==> src/rtl/pc_sequencer.sv <==
// PC next-address sequencer: picks the PC source, gates PC loads, holds a redirect
// across instruction-memory stalls, flushes IF/ID and parks the front end on halt.
module pc_sequencer #(
  parameter int WORD_W = 32,
  parameter int CNT_W  = 16
) (
  input  logic              CLK,
  input  logic              RST,
  input  logic              ihit,
  input  logic              hazard_stall,
  input  logic              br_taken,
  input  logic [WORD_W-1:0] br_target,
  input  logic              jr_valid,
  input  logic [WORD_W-1:0] jr_target,
  input  logic              jmp_valid,
  input  logic [WORD_W-1:0] jmp_target,
  input  logic              halt,
  output logic [1:0]        pc_select,
  output logic [WORD_W-1:0] jump_data,
  output logic              pc_en,
  output logic              iren,
  output logic              flush,
  output logic              halted,
  output logic              redirect_pending,
  output logic [CNT_W-1:0]  stall_count
);

  typedef enum logic [1:0] {
    FETCH         = 2'd0,
    WAIT_REDIRECT = 2'd1,
    HALTED        = 2'd2
  } state_t;

  localparam logic [1:0] SEL_NEXT   = 2'b00;
  localparam logic [1:0] SEL_BRANCH = 2'b01;
  localparam logic [1:0] SEL_JUMP   = 2'b10;
  localparam logic [1:0] SEL_JR     = 2'b11;

  state_t              r_state;
  logic [1:0]          r_pend_sel;
  logic [WORD_W-1:0]   r_pend_target;
  logic [CNT_W-1:0]    r_stall_count;

  state_t              w_next_state;
  logic                w_redirect;
  logic [1:0]          w_redir_sel;
  logic [WORD_W-1:0]   w_redir_target;
  logic                w_capture;
  logic [1:0]          w_pc_select;
  logic [WORD_W-1:0]   w_jump_data;
  logic                w_pc_en;
  logic                w_iren;
  logic                w_flush;

  // Older instruction wins: EX branch beats ID jr beats ID j/jal.
  always_comb begin
    // NOTE: every always_comb output gets a default first so no path leaves it unassigned (no latch).
    w_redir_sel    = SEL_NEXT;
    w_redir_target = '0;
    if (br_taken) begin
      w_redir_sel    = SEL_BRANCH;
      w_redir_target = br_target;
    end else if (jr_valid) begin
      w_redir_sel    = SEL_JR;
      w_redir_target = jr_target;
    end else if (jmp_valid) begin
      w_redir_sel    = SEL_JUMP;
      w_redir_target = jmp_target;
    end
  end

  assign w_redirect = br_taken | jr_valid | jmp_valid;

  always_comb begin
    w_next_state = r_state;
    w_pc_select  = SEL_NEXT;
    w_jump_data  = '0;
    w_pc_en      = 1'b0;
    w_iren       = 1'b0;
    w_flush      = 1'b0;
    w_capture    = 1'b0;
    unique case (r_state)
      FETCH: begin
        w_iren = 1'b1;
        if (halt) begin
          w_flush      = 1'b1;
          w_next_state = HALTED;
        end else if (w_redirect) begin
          w_flush = 1'b1;
          if (ihit) begin
            // Stalled instruction is wrong-path, so hazard_stall does not block the load.
            w_pc_en     = 1'b1;
            w_pc_select = w_redir_sel;
            w_jump_data = w_redir_target;
          end else begin
            w_capture    = 1'b1;
            w_next_state = WAIT_REDIRECT;
          end
        end else begin
          w_pc_en = ihit & ~hazard_stall;
        end
      end
      WAIT_REDIRECT: begin
        w_iren = 1'b1;
        if (ihit) begin
          w_pc_en      = 1'b1;
          w_pc_select  = r_pend_sel;
          w_jump_data  = r_pend_target;
          w_flush      = 1'b1;
          w_next_state = FETCH;
        end
      end
      HALTED: begin
        w_next_state = HALTED;
      end
      default: begin
        w_next_state = FETCH;
      end
    endcase
    if (RST) begin
      w_pc_select = SEL_NEXT;
      w_jump_data = '0;
      w_pc_en     = 1'b0;
      w_iren      = 1'b0;
      w_flush     = 1'b0;
    end
  end

  // NOTE: sequential state uses non-blocking assignments so all registers update together.
  always_ff @(posedge CLK) begin
    if (RST) begin
      r_state       <= FETCH;
      r_pend_sel    <= SEL_NEXT;
      r_pend_target <= '0;
      r_stall_count <= '0;
    end else begin
      r_state <= w_next_state;
      if (w_capture) begin
        r_pend_sel    <= w_redir_sel;
        r_pend_target <= w_redir_target;
      end else if (r_state == WAIT_REDIRECT && ihit) begin
        r_pend_sel    <= SEL_NEXT;
        r_pend_target <= '0;
      end
      if (w_iren && !ihit && r_stall_count != {CNT_W{1'b1}}) begin
        r_stall_count <= r_stall_count + CNT_W'(1);
      end
    end
  end

  assign pc_select        = w_pc_select;
  assign jump_data        = w_jump_data;
  assign pc_en            = w_pc_en;
  assign iren             = w_iren;
  assign flush            = w_flush;
  assign halted           = (r_state == HALTED);
  assign redirect_pending = (r_state == WAIT_REDIRECT);
  assign stall_count      = r_stall_count;

endmodule

==> config.mk <==
export PLATFORM = asap7
export DESIGN_NAME = pc_sequencer
export DESIGN_NICKNAME = d
export VERILOG_FILES = /design/src/rtl/pc_sequencer.sv
export SDC_FILE = /design/constraint.sdc
export NUM_CORES = 1
export LEC_CHECK = 0
export ABC_AREA = 0
export CAP_MARGIN = 20
export CORE_MARGIN = 2
export CORE_UTILIZATION = 54
export CORNER = TC
export DETAILED_ROUTE_END_ITERATION = 16
export DONT_BUFFER_PORTS = 1
export HOLD_SLACK_MARGIN = 12.0
export PLACE_DENSITY = 0.83
export SLEW_MARGIN = 20
export SYNTH_ARGS = -nofsm -noshare
export SYNTH_HDL_FRONTEND = slang
export SYNTH_SLANG_ARGS = --single-unit
==> constraint.sdc <==
# times in ps, capacitances in fF
create_clock -name CLK -period 690 [get_ports CLK]
set_clock_uncertainty 20 [all_clocks]
set_input_delay 69 -clock CLK [delete_from_list [all_inputs] [get_ports CLK]]
set_output_delay 69 -clock CLK [all_outputs]
set_load 0.5 [all_outputs]
Word level (Yosys, flattened, before mapping)
Cells that the tools add are included.
{"block": "totals", "register_bits": 52, "input_bits": 104, "output_inout_bits": 55, "wordCells": 65}
{"block": "op_classes", "addsub": 1, "eq_ne": 6, "n_mux": 42, "bitwise_logic": 4, "n_reduce_logical": 8}
{"op": "$mux W32", "n": 10}
{"op": "$pmux W32 S2", "n": 1}
{"op": "$mux W2", "n": 14}
{"op": "$add A16 B1 Y16 const B", "n": 1}
{"op": "$ne A16 B16 Y1 const B", "n": 1}
{"op": "$mux W1", "n": 13}
{"op": "$ne A3 B3 Y1 const B", "n": 2}
{"op": "$pmux W2 S3", "n": 1}
{"op": "$pmux W1 S2", "n": 2}
{"op": "$pmux W2 S2", "n": 1}
{"op": "$logic_and A1 B1 Y1", "n": 3}
{"op": "$reduce_and A3 Y1", "n": 1}
{"op": "$eq A2 B1 Y1 const B", "n": 1}
{"op": "$eq A2 B2 Y1 const B", "n": 1}
{"op": "$logic_not A2 Y1", "n": 1}
{"op": "$ne A2 B2 Y1 const B", "n": 1}
{"op": "$or A1 B1 Y1", "n": 2}
{"op": "$reduce_bool A2 Y1", "n": 1}
{"op": "$reduce_or A2 Y1", "n": 1}
{"op": "$and A1 B1 Y1", "n": 1}
{"op": "$logic_not A1 Y1", "n": 1}
{"op": "$not A1 Y1", "n": 1}

Depth between registers and ports, before layout
Gate-level depths: netlist of the first run.
{"block": "logic_depth", "ltp_word": 8, "depth_mapped": 7, "mapped_depth_nobuf": 5}

Least setup slack after synthesis of the first run
OpenSTA, ideal clock, no wires.
{"block": "synth_path", "path_kind": "input port to output port", "start": "input br_taken", "end": "output jump_data[10]", "arrival_ps": 234.5, "required_time_ps": 601.0, "setup_slack_ps": 366.5, "stages": 6, "n_path_buf": 2, "path_cell_list": "BUFx2 > OR3x1 > INVx1 > NOR3x1 > BUFx2 > AO32x1"}
{"block": "synth_between", "elab_chain_len": 6, "elab_cells_between_ends": 8, "cone_classes": "6 x mux; 2 x bitwise"}
{"item": "start: declaration", "line_no": "11", "source": "input logic br_taken,"}
{"item": "$mux W32 / $or A1 B1 Y1 (equally long branches)", "line_no": "60, 72"}
{"item": "$mux W32 / $or A1 B1 Y1 (equally long branches)", "line_no": "90, 72"}
{"item": "$mux W32 (*)", "line_no": "88", "source": "end else if (w_redirect) begin"}
{"item": "$mux W32 (*)", "line_no": "85", "source": "if (halt) begin"}
{"item": "$pmux W32 S2 (*)", "line_no": "82", "source": "unique case (r_state)"}
{"item": "$mux W32 (*)", "line_no": "120", "source": "if (RST) begin"}
{"item": "end: declaration", "line_no": "19", "source": "output logic [WORD_W-1:0] jump_data,"}
Mark *: on every way between the ends. The rest lies on a longest branch, timed or not.

Final worst setup path of the first run
{"block": "layout_path", "start": "register r_state[1]", "end": "output pc_select[1]"}
{"block": "layout_between", "elab_chain_len": 3, "elab_cells_between_ends": 4, "cone_classes": "1 x eq/ne; 2 x mux; 1 x reduce/logical"}
{"item": "start: declaration", "line_no": "39", "source": "state_t r_state;"}
{"item": "start signal: assignment", "line_no": "137", "source": "r_state <= w_next_state;"}
{"item": "$eq A2 B1 Y1 / $logic_not A2 Y1 (equally long branches)", "line_no": "82"}
{"item": "$pmux W2 S2 (*)", "line_no": "82"}
{"item": "$mux W2 (*)", "line_no": "120"}
{"item": "end: declaration", "line_no": "18", "source": "output logic [1:0] pc_select,"}
Marks and branches as above.

==> summary.md, run 1 <==
| Metric | Value |
|---|---|
| CTS tree | built |
| DRC viols | 0 |
| Achievable Freq | 2190 MHz |
| Clock slew seen by the registers of the worst setup and hold paths | roughly 45 ps |
| Site Rows | 34 |
| Chip Width | about 13 um |
| Total track usage | 8.26% |
| Commonest non-fill, non-tap cell in the layout | AO32x1 |
| Combinational share of power | 18.6% |
| Pins over their slew limit | 0 |
| Area contributors post-synth | DFFHQNx1 32%, AO32x1 16%, AO221x1 9.9%, OA21x2 7.6%, NOR2x1 7.2% |
| Period minus WS final | 456 ps |
| Least-Margin Pin Slew | 253 ps |
| Post-cts resize count | 0 |
| Commonest non-fill, non-tap cells in the layout | 64 x AO32x1, 52 x DFFHQNx1, 45 x BUFx2, 39 x NOR2x1, 35 x OA21x2 |
| LEAKAGE | 38.8 nW |
| Nets@finish | 477 |
| Netlist cell types | 29 |
| FFs w/ async S/R, synth | 0% |
| # port buffers | 0 |
| Synth area leader | DFFHQNx1 |
| DIE HEIGHT | roughly 13 um |
| CP required | 601 ps |
| Synthesized area | 47.2 um^2 |
| Internal | 0.000122 W |
| Setup Buffers After CTS | 0 |
| Min-delay src | halt |
| Final count of hold timing violations | 0 |
| RSZ-0062 raised after global routing | false |
| Pwr dens | 3370 nW/um^2 |
| Placer congestion estimate | roughly 0.55 |
| Clock Tree Root | BUFx2 |
| DR WL/cell | 3.00 um |
| Switch Pwr | 0.0000441 W |
| Ant diodes | 0 |
| Pin count of the biggest net entering global routing | 43 |
| Hold/Removal Path Class | input pin to flip-flop |
| GR Overflow Total | 0 |
| Clock power share | 24.1% |
| Post-route core utilization | a little under 60% |
| Critical path capture point type | output pin |
| Global-route wire length before repair | 1930 um |
| Final HPWL DP | 921 um |
| TritonRoute pass-1 iters | 4 |
| Mean post-synth cell area | 0.128 um^2 |
| Share of cells above drive strength 1 | between 20% and 30% |
| Max-cap violation count | 0 |
| Seq/Total Area, Yosys | between 30% and 40% |
| Maximum vdd drop | 0.972 mV |
| Setup TNS | 0 ps |
| Area grow syn2layout | 4.60% |
| Core box area | about 85 um^2 |
| Flop pwr share | between 50% and 60% |
| Critical path class | flip-flop to output pin |
| CTS H-tree depth | 2 |
| CP Launch Point | r_state[1] |
| CTS Hold Bufs | 36 |
| Synthesized flop and latch total | 52 |
| Clock Latency Late Sink | 57 ps |
| Status | finished, final reports clean |
| Top cell type's share of synthesized area | 32.1% |
| I/O pins | 159 |
| Crit start category | flip-flop |
| Finish-stage setup viols | 0 |
| Fillcell total | 424 |
| Synthesis warning total | 1 |
| Worst rel slew slack | 21.0% |
| Worst path arrival time | roughly 370 ps |
| Clk sinks | 52 |
| Critical path fanouts, max | 35 |
| Die ar. | 178 um^2 |
| Final ANT Viol Nets | 0 |
| DRT Wirelength | between 1000 and 1500 um |
| Sw frac | between 20% and 30% |
| Number of buffers on the longest clock path | 2 |
| Synth Flop Type | DFFHQNx1 |
| Vias post-DR | 4147 |
| Vias in the first global route | 3645 |
| Initial core utilization | between 50% and 60% |
| Syn Nets | 473 |
| Ratio of final minimum period to clock period | 66.1% |
| Vias/cell | ~9.4 |
| Num CTS Buffers | 5 |
| Post-Syn Instances | 369 |
| 1st-iter DRT viols | 190 |
| Critical R2R Launch | r_state[1] |
==> area by class of cell <==
type / instances / area [um^2] / area share [%]
clock buffers: 8 / 0.627 / 1.27
inverters: 24 / 1.05 / 2.13
flip-flops and latches: 52 / 15.2 / 30.7
repair buffers: 38 / 2.77 / 5.61
multi-input cells: 252 / 27.8 / 56.2
well taps: 68 / 1.98 / 4.02
==> synthesized netlist by cell type (3+ instances only) <==
cell / n
AND2x2: 12
OR5x1: 3
BUFx2: 38
OR4x1: 5
AO32x1: 64
AOI21x1: 3
OR3x1: 12
BUFx6f: 3
NAND2x1: 5
NOR2x1: 39
AO221x1: 32
OR4x2: 4
DFFHQNx1: 52
OA21x2: 35
AO21x1: 5
AND3x1: 9
XNOR2x2: 4
OAI21x1: 6
OA211x2: 4
INVx1: 24
==> routing by layer <==
metal,part of all wire (%),global-route usage [%],up-vias,wire [um]
M1,-,-,1458,-
M2,28,15.4,2068,371
M3,42,15.3,508,561
M4,19,5.43,113,247
M5,11,4.74,0,145
M6,0,0,0,0
M7,0,0,-,0
==> logic make-up (layout without fill, tap and decap cells) <==
family / after synthesis / count (layout) / synth area share (%)
AOI/OAI and AO/OA: 153 / 153 / 38.8
xor gates and xnor gates: 4 / 4 / 1.36
buffers and inverters: 65 / 70 / 9.02
DFF: 52 / 52 / 32.1
and+or+nand+nor: 95 / 95 / 18.7
==> flip-flops by register name (all words and copies together), names as in the netlist <==
| signal | flops |
|---|---|
| r_state | 2 |
| r_pend_target | 32 |
| stall_count | 16 |
| r_pend_sel | 2 |
==> critical path, stage by stage, from the launching register on <==
cell and delay, ps:
DFFHQNx1 80, INVx1 39, OR3x1 117, OA21x2 58, NOR2x1 11
==> worst paths after layout <==
path / cells after the start / endpoint / slack [ps]
max reg2reg: 3 / r_pend_target[3] / 344
min reg2reg: 1 / stall_count[15] / 36
min: 2 / r_state[1] / 19
max: 4 / pc_select[1] / 234
==> power by group through the flow <==
| stage | Clock, W | Combinational [W] | Sequential, W |
|---|---|---|---|
| floorplan | 0 | 0.0000299 | 0.0000991 |
| global placement | 0 | 0.0000251 | 0.0000994 |
| detailed placement | 0 | 0.0000254 | 0.0000994 |
| CTS | 0.0000405 | 0.0000305 | 0.0000953 |
| global route | 0.0000432 | 0.0000323 | 0.0000954 |
| finish | 0.0000400 | 0.0000308 | 0.0000953 |
==> metrics by stage <==
| stage | worst slack, ps | instances | instance area [um^2] | hold WS [ps] | power [W] |
|---|---|---|---|---|---|
| detailed placement | 306 | 396 | 46.0 | 35.9 | 0.000125 |
| finish | 234 | 442 | 49.4 | 18.5 | 0.000166 |
| global route | 221 | 442 | 49.4 | 14.4 | 0.000171 |
| global placement | 313 | 396 | 46.0 | 36.2 | 0.000125 |
| floorplan | 367 | 369 | 47.2 | 34.0 | 0.000129 |
| CTS | 235 | 440 | 49.2 | 12.8 | 0.000166 |
No activity file was read; power rests on OpenSTA's default activity.
==> run 2, diff against run 1 <==
--- a/config.mk
+++ b/config.mk
@@ -13,7 +13,7 @@
 export DETAILED_ROUTE_END_ITERATION = 16
 export DONT_BUFFER_PORTS = 1
 export HOLD_SLACK_MARGIN = 12.0
-export PLACE_DENSITY = 0.83
+export PLACE_DENSITY = 0.85
 export SLEW_MARGIN = 20
 export SYNTH_ARGS = -nofsm -noshare
 export SYNTH_HDL_FRONTEND = slang
==> constraint.sdc (replaced) <==
# times in ps, capacitances in fF
create_clock -name CLK -period 375 [get_ports CLK]
set_clock_uncertainty 20 [all_clocks]
set_input_delay 37.5 -clock CLK [delete_from_list [all_inputs] [get_ports CLK]]
set_output_delay 37.5 -clock CLK [all_outputs]
set_load 0.5 [all_outputs]
==> summary.md, run 2 (synthesized netlist as in run 1, its figures left out) <==
| Metric | Value |
|---|---|
| Status | finished, final reports clean |
| Nets@finish | 572 (+20%) |
| Commonest non-fill, non-tap cells in the layout | 129 x BUFx2, 64 x AO32x1, 52 x DFFHQNx1, 39 x NOR2x1, 35 x OA21x2 |
| DR WL/cell | 2.64 um (-12%) |
| Area of the multi-input gates | 27.8 um^2 (unchanged) |
| Global-route wire length before repair | 2080 um (+7.9%) |
| DRC viols | 0 (unchanged) |
| Reg area | 15.2 um^2 (unchanged) |
| TritonRoute pass-1 iters | 4 (unchanged) |
| Placer congestion estimate | 0.568 (+2.7%) |
| Critical path's top delay family | simple AND/OR/NAND/NOR gates |
| GR Overflow Total | 0 (unchanged) |
| Post-route core utilization | 66.2% (+8.3 points) |
| Max incr delay on CP | 72 ps (-45 ps) |
| Ratio of final minimum period to clock period | 96.5% |
| Commonest non-fill, non-tap cell in the layout | BUFx2 |
| M3 wire length | 652 um (+16%) |
| Clock Tree Root | BUFx2 |
| Vias post-DR | 4523 (+9.1%) |
| Share of cells above drive strength 1 | 43.7% (+14 points) |
| Critical path capture point type | output pin |
| Pins over their slew limit | 0 (unchanged) |
| Core box area | 85.3 um^2 (unchanged) |
| Max-cap violation count | 0 (unchanged) |
| Achievable Freq | 2760 MHz |
| Final HPWL DP | 943 um (+2.5%) |
| Clk sinks | 52 (unchanged) |
| Clock slew seen by the registers of the worst setup and hold paths | 52 ps (+7 ps) |
| M2 WL | 403 um (+8.6%) |
| Buf/Inv on CP | 1 (unchanged) |
| Worst path arrival time | 305 ps (-62 ps) |
| Clock Latency Late Sink | 60 ps (+3 ps) |
| Setup TNS | 0 ps (unchanged) |
| Crit-path slowest cell | DFFHQNx1 |
| Crit start category | flip-flop |
| CTS tree | built |
| Largest Register | r_pend_target |
| Max FFs per register | 32 (unchanged) |
| DRT Wirelength | 1420 um (+7.2%) |
| Vias/cell | 8.42 (-10%) |
| Final ANT Viol Nets | 0 (unchanged) |
| I/O pins | 159 (unchanged) |
| Fillcell total | 382 (-9.9%) |
| CP required | 318 ps (-283 ps) |
| DIE HEIGHT | 13.3 um (unchanged) |
| CTS H-tree depth | 2 (unchanged) |
| LEAKAGE | 48.8 nW (+26%) |
| Initial core utilization | 55.3% (unchanged) |
| 1st-iter DRT viols | 250 (+32%) |
| Critical path class | flip-flop to output pin |
| WL M4 | 232 um (-6.1%) |
| Chip Width | 13.3 um (unchanged) |
| Number of buffers on the longest clock path | 2 (unchanged) |
| Die ar. | 178 um^2 (unchanged) |
| Site Rows | 34 (unchanged) |
| Final count of hold timing violations | 0 (unchanged) |
| Worst-path cell chain | NAND2x1 > OR3x1 > NOR3x1 > BUFx4f > AO32x1 |
| Pin count of the biggest net entering global routing | 41 (-4.7%) |
| Maximum vdd drop | 2.23 mV (+130%) |
| Finish-stage setup viols | 0 (unchanged) |
| Vias in the first global route | 4113 (+13%) |
| Hold/Removal Path Class | input pin to flip-flop |
| Critical path fanouts, max | 32 (-8.6%) |
| Least-Margin Pin Slew | 172 ps (-81.0 ps) |
| Total track usage | 8.86% (+0.61 points) |
| Num CTS Buffers | 5 (unchanged) |
| Period minus WS final | 362 ps |
| RSZ-0062 raised after global routing | false |
| # port buffers | 0 (unchanged) |
| Pwr dens | 5840 nW/um^2 (+73%) |
| Worst rel slew slack | 46.3% (+25 points) |
| Area grow syn2layout | 19.7% |
| Ant diodes | 0 (unchanged) |
[run 2: per-stage QoR]
step | power (W) | instance area (um^2) | hold slack, ps | setup slack, ps | std cells
6_report | 0.000330 | 56.5 | 16.0 | 13.0 | 537
5_1_grt | 0.000338 | 56.5 | 13.3 | 5.46 | 537
4_1_cts | 0.000323 | 54.6 | -9.44 | 2.17 | 512
3_5_place_dp | 0.000231 | 46.5 | 17.8 | 66.1 | 402
3_3_place_gp | 0.000230 | 46.5 | 17.8 | 70.9 | 402
2_1_floorplan | 0.000237 | 47.2 | 34.0 | 82.5 | 369
[run 2: per-layer routing]
metal	share of wire (%)	GRT usage [%]
M5	9.3	4.56
M7	0	0
M3	46	16.9
M6	0	0
M4	16	5.25
M2	28	16.9
[run 2: final timing paths]
kind         cells after the start  slack [ps]      startpoint               to
max                              5          13      r_state[1]     jump_data[0]
min                              3          16             RST  stall_count[15]
max reg2reg                      6          55  stall_count[0]   stall_count[9]
min reg2reg                      2          49  stall_count[7]   stall_count[7]
[run 2: where the power goes]
group	internal, W	switching, W	total [W]
combinational	0.0000432	0.0000340	0.0000772
sequential	0.000172	0.00000337	0.000175
clock	0.0000216	0.0000559	0.0000775
[run 2: final cells by class]
| cell class | count | area share (%) |
|---|---|---|
| sequential | 52 | 26.9 |
| inverter | 24 | 1.86 |
| multi-input combinational | 252 | 49.2 |
| timing repair buffer | 133 | 17.5 |
| tap | 68 | 3.51 |
| clock inverter | 2 | 0.310 |
| clock buffer | 6 | 0.852 |
[run 2: timing repair]
item                                   CTS  global route
hold buffers                           102            23
endpoints found under the hold margin   49            12
setup endpoints to repair                0            33
resized for setup                        0             2
setup buffers                            0             2
[run 2: tightest hold or removal path: cells and delay by family]
family                 cells  cell delay [ps]
buffers and inverters      2               62
AOI/OAI and AO/OA          1               17
==> run 3, diff against run 2 <==
--- a/config.mk
+++ b/config.mk
@@ -7,13 +7,13 @@
 export LEC_CHECK = 0
 export ABC_AREA = 0
 export CAP_MARGIN = 20
-export CORE_MARGIN = 2
-export CORE_UTILIZATION = 54
+export CORE_UTILIZATION = 37
 export CORNER = TC
 export DETAILED_ROUTE_END_ITERATION = 16
 export DONT_BUFFER_PORTS = 1
 export HOLD_SLACK_MARGIN = 12.0
-export PLACE_DENSITY = 0.85
+export PLACE_DENSITY = 0.66
+export REMOVE_ABC_BUFFERS = 1
 export SLEW_MARGIN = 20
 export SYNTH_ARGS = -nofsm -noshare
 export SYNTH_HDL_FRONTEND = slang
==> summary.md, run 3 (synthesized netlist as in run 1, its figures left out) <==
| Metric | Value |
|---|---|
| CTS tree | built |
| Placer congestion estimate | 0.561 (-1.3%) |
| Global-route wire length before repair | 1970 um (-5.6%) |
| Site Rows | 41 (+21%) |
| Critical path's top delay family | simple AND/OR/NAND/NOR gates |
| Clock Tree Root | BUFx4 |
| LEAKAGE | 45.9 nW (-5.9%) |
| Max incr delay on CP | 70 ps (-2 ps) |
| Crit-path slowest cell | DFFHQNx1 |
| Clock slew seen by the registers of the worst setup and hold paths | 32 ps (-20 ps) |
| DRC viols | 0 (unchanged) |
| Worst rel slew slack | 53.3% (+7.0 points) |
| Critical path capture point type | output pin |
| RSZ-0062 raised after global routing | true |
| Achievable Freq | 2750 MHz (-0.29%) |
| Clock power share | 35.4% (+12 points) |
| DR WL/cell | 2.45 um (-7.4%) |
| Least-Margin Pin Slew | 149 ps (-22.5 ps) |
| Critical path class | flip-flop to output pin |
| Final count of hold timing violations | 0 (unchanged) |
| Finish-stage setup viols | 0 (unchanged) |
| Status | finished, final reports clean |
| Clk sinks | 52 (unchanged) |
| Hold/Removal Path Class | input pin to flip-flop |
| GR Overflow Total | 0 (unchanged) |
| Maximum vdd drop | 3.28 mV (+47%) |
| Ratio of final minimum period to clock period | 96.8% (+0.28 points) |
| Crit start category | flip-flop |
| Max FFs per register | 32 (unchanged) |
| # port buffers | 0 (unchanged) |
| CTS H-tree depth | 2 (unchanged) |
| Post-Place Worst Slack | 65.5 ps (-0.589 ps) |
| Critical path fanouts, max | 26 (-19%) |
| Final HPWL DP | 838 um (-11%) |
| Clock Latency Late Sink | 59 ps (about the same) |
| Chip Width | 13.3 um (-0.41%) |
| Commonest non-fill, non-tap cells in the layout | 93 x BUFx2, 64 x AO32x1, 52 x DFFHQNx1, 39 x NOR2x1, 35 x OA21x2 |
| Setup WS post-layout | 11.9 ps (-1.05 ps) |
| Vias/cell | 8.30 (-1.4%) |
| Worst path arrival time | 306 ps (about the same) |
| Period minus WS final | 363 ps (+1.05 ps) |
| CP required | 318 ps (about the same) |
| Worst-path cell chain | NAND2x1 > OR3x1 > NOR3x1 > BUFx4f > AO32x1 |
| Commonest non-fill, non-tap cell in the layout | BUFx2 |
| Vias in the first global route | 4033 (-1.9%) |
| I/O pins | 159 (unchanged) |
| Pins over their slew limit | 0 (unchanged) |
| DIE HEIGHT | 13.3 um (-0.41%) |
| Final ANT Viol Nets | 0 (unchanged) |
| Num CTS Buffers | 5 (unchanged) |
| Post-route core utilization | 44.6% (-22 points) |
| DRT Wirelength | 1270 um (-10%) |
| Ant diodes | 0 (unchanged) |
| Max-cap violation count | 0 (unchanged) |
| Combinational share of power | 19.4% (-4.0 points) |
| Die ar. | 177 um^2 (-0.82%) |
| 1st-iter DRT viols | 165 (-34%) |
| Internal | 0.000295 W (+25%) |
| Switch Pwr | 0.0000924 W (-0.95%) |
| Total track usage | 8.45% (-0.41 points) |
| Pwr dens | 6990 nW/um^2 (+20%) |
| Vias post-DR | 4318 (-4.5%) |
| Initial core utilization | 37.9% (-17 points) |
| Flop pwr share | 45.2% (-7.9 points) |
| Share of cells above drive strength 1 | 39.7% (-4.0 points) |
| Nets@finish | 541 (-5.4%) |
| Area grow syn2layout | 17.6% |
| Pin count of the biggest net entering global routing | 40 (-2.4%) |
| Final Total Pwr | 0.000388 W (+18%) |
| Core box area | 124 um^2 (+46%) |
| Number of buffers on the longest clock path | 2 (unchanged) |
| Sw frac | 23.8% (-4.4 points) |
| Largest Register | r_pend_target |
| Buf/Inv on CP | 1 (unchanged) |
| TritonRoute pass-1 iters | 5 (+1) |
==> run 3: power by group through the flow <==
stage                     clock (W)  combinational, W  sequential, W
final                      0.000137         0.0000751       0.000175
after floorplan                   0         0.0000415       0.000183
after global routing       0.000143         0.0000786       0.000176
after global placement            0         0.0000474       0.000183
after CTS                  0.000139         0.0000724       0.000175
after detailed placement          0         0.0000476       0.000183
==> run 3: metrics by stage <==
stage          hold slack (ps)  cell area, um^2  TNS (ps)  std cells
2_1_floorplan             12.2             44.0         0        328
3_3_place_gp              22.6             46.8         0        415
3_5_place_dp              22.5             46.8         0        415
4_1_cts                   12.1             54.7         0        511
5_1_grt                   10.8             55.5    -0.422        520
6_report                  12.1             55.5         0        520
==> run 3: final cells by class <==
cell class,instances,area [um^2]
flip-flops and latches,52,15.2
clock buffers,8,1.50
inverters,24,1.05
well taps,82,2.39
repair buffers,102,7.60
fillers,593,68.9
multi-input cells,252,27.8
==> run 3: path summary, 6_finish.rpt <==
check / slack [ps] / to / from / cells past startpoint
hold reg to reg: 36 / stall_count[15] / stall_count[15] / 1
hold / removal: 12 / r_pend_target[6] / br_target[6] / 4
setup / recovery: 12 / jump_data[25] / r_state[0] / 5
setup reg to reg: 62 / r_pend_target[0] / r_state[1] / 6
==> run 3: worst register-to-register path, delay by kind of cell, from the launching register on <==
family | cells | stage delay [ps]
buffers and inverters | 4 | 127
AOI/OAI and AO/OA | 1 | 46
and+or+nand+nor | 1 | 54
DFF | 1 | 61
==> run 3: repair_timing <==
| item | 4_1_cts | 5_1_grt |
|---|---|---|
| setup buffers | 2 | 1 |
| cloned | 0 | 0 |
| hold endpoints to repair | 45 | 7 |
| endpoints found under the setup margin | 6 | 28 |
| gates resized for setup | 0 | 2 |
| pin swaps | 0 | 1 |
| hold buffers | 86 | 8 |
==> run 3: layer usage <==
metal	track usage (%)	wire length, um	up-vias
M7	0	0	-
M6	0	0	0
M5	3.13	71	0
M4	4.36	191	80
M3	15.2	548	457
M2	19.2	462	2195
M1	-	-	1586
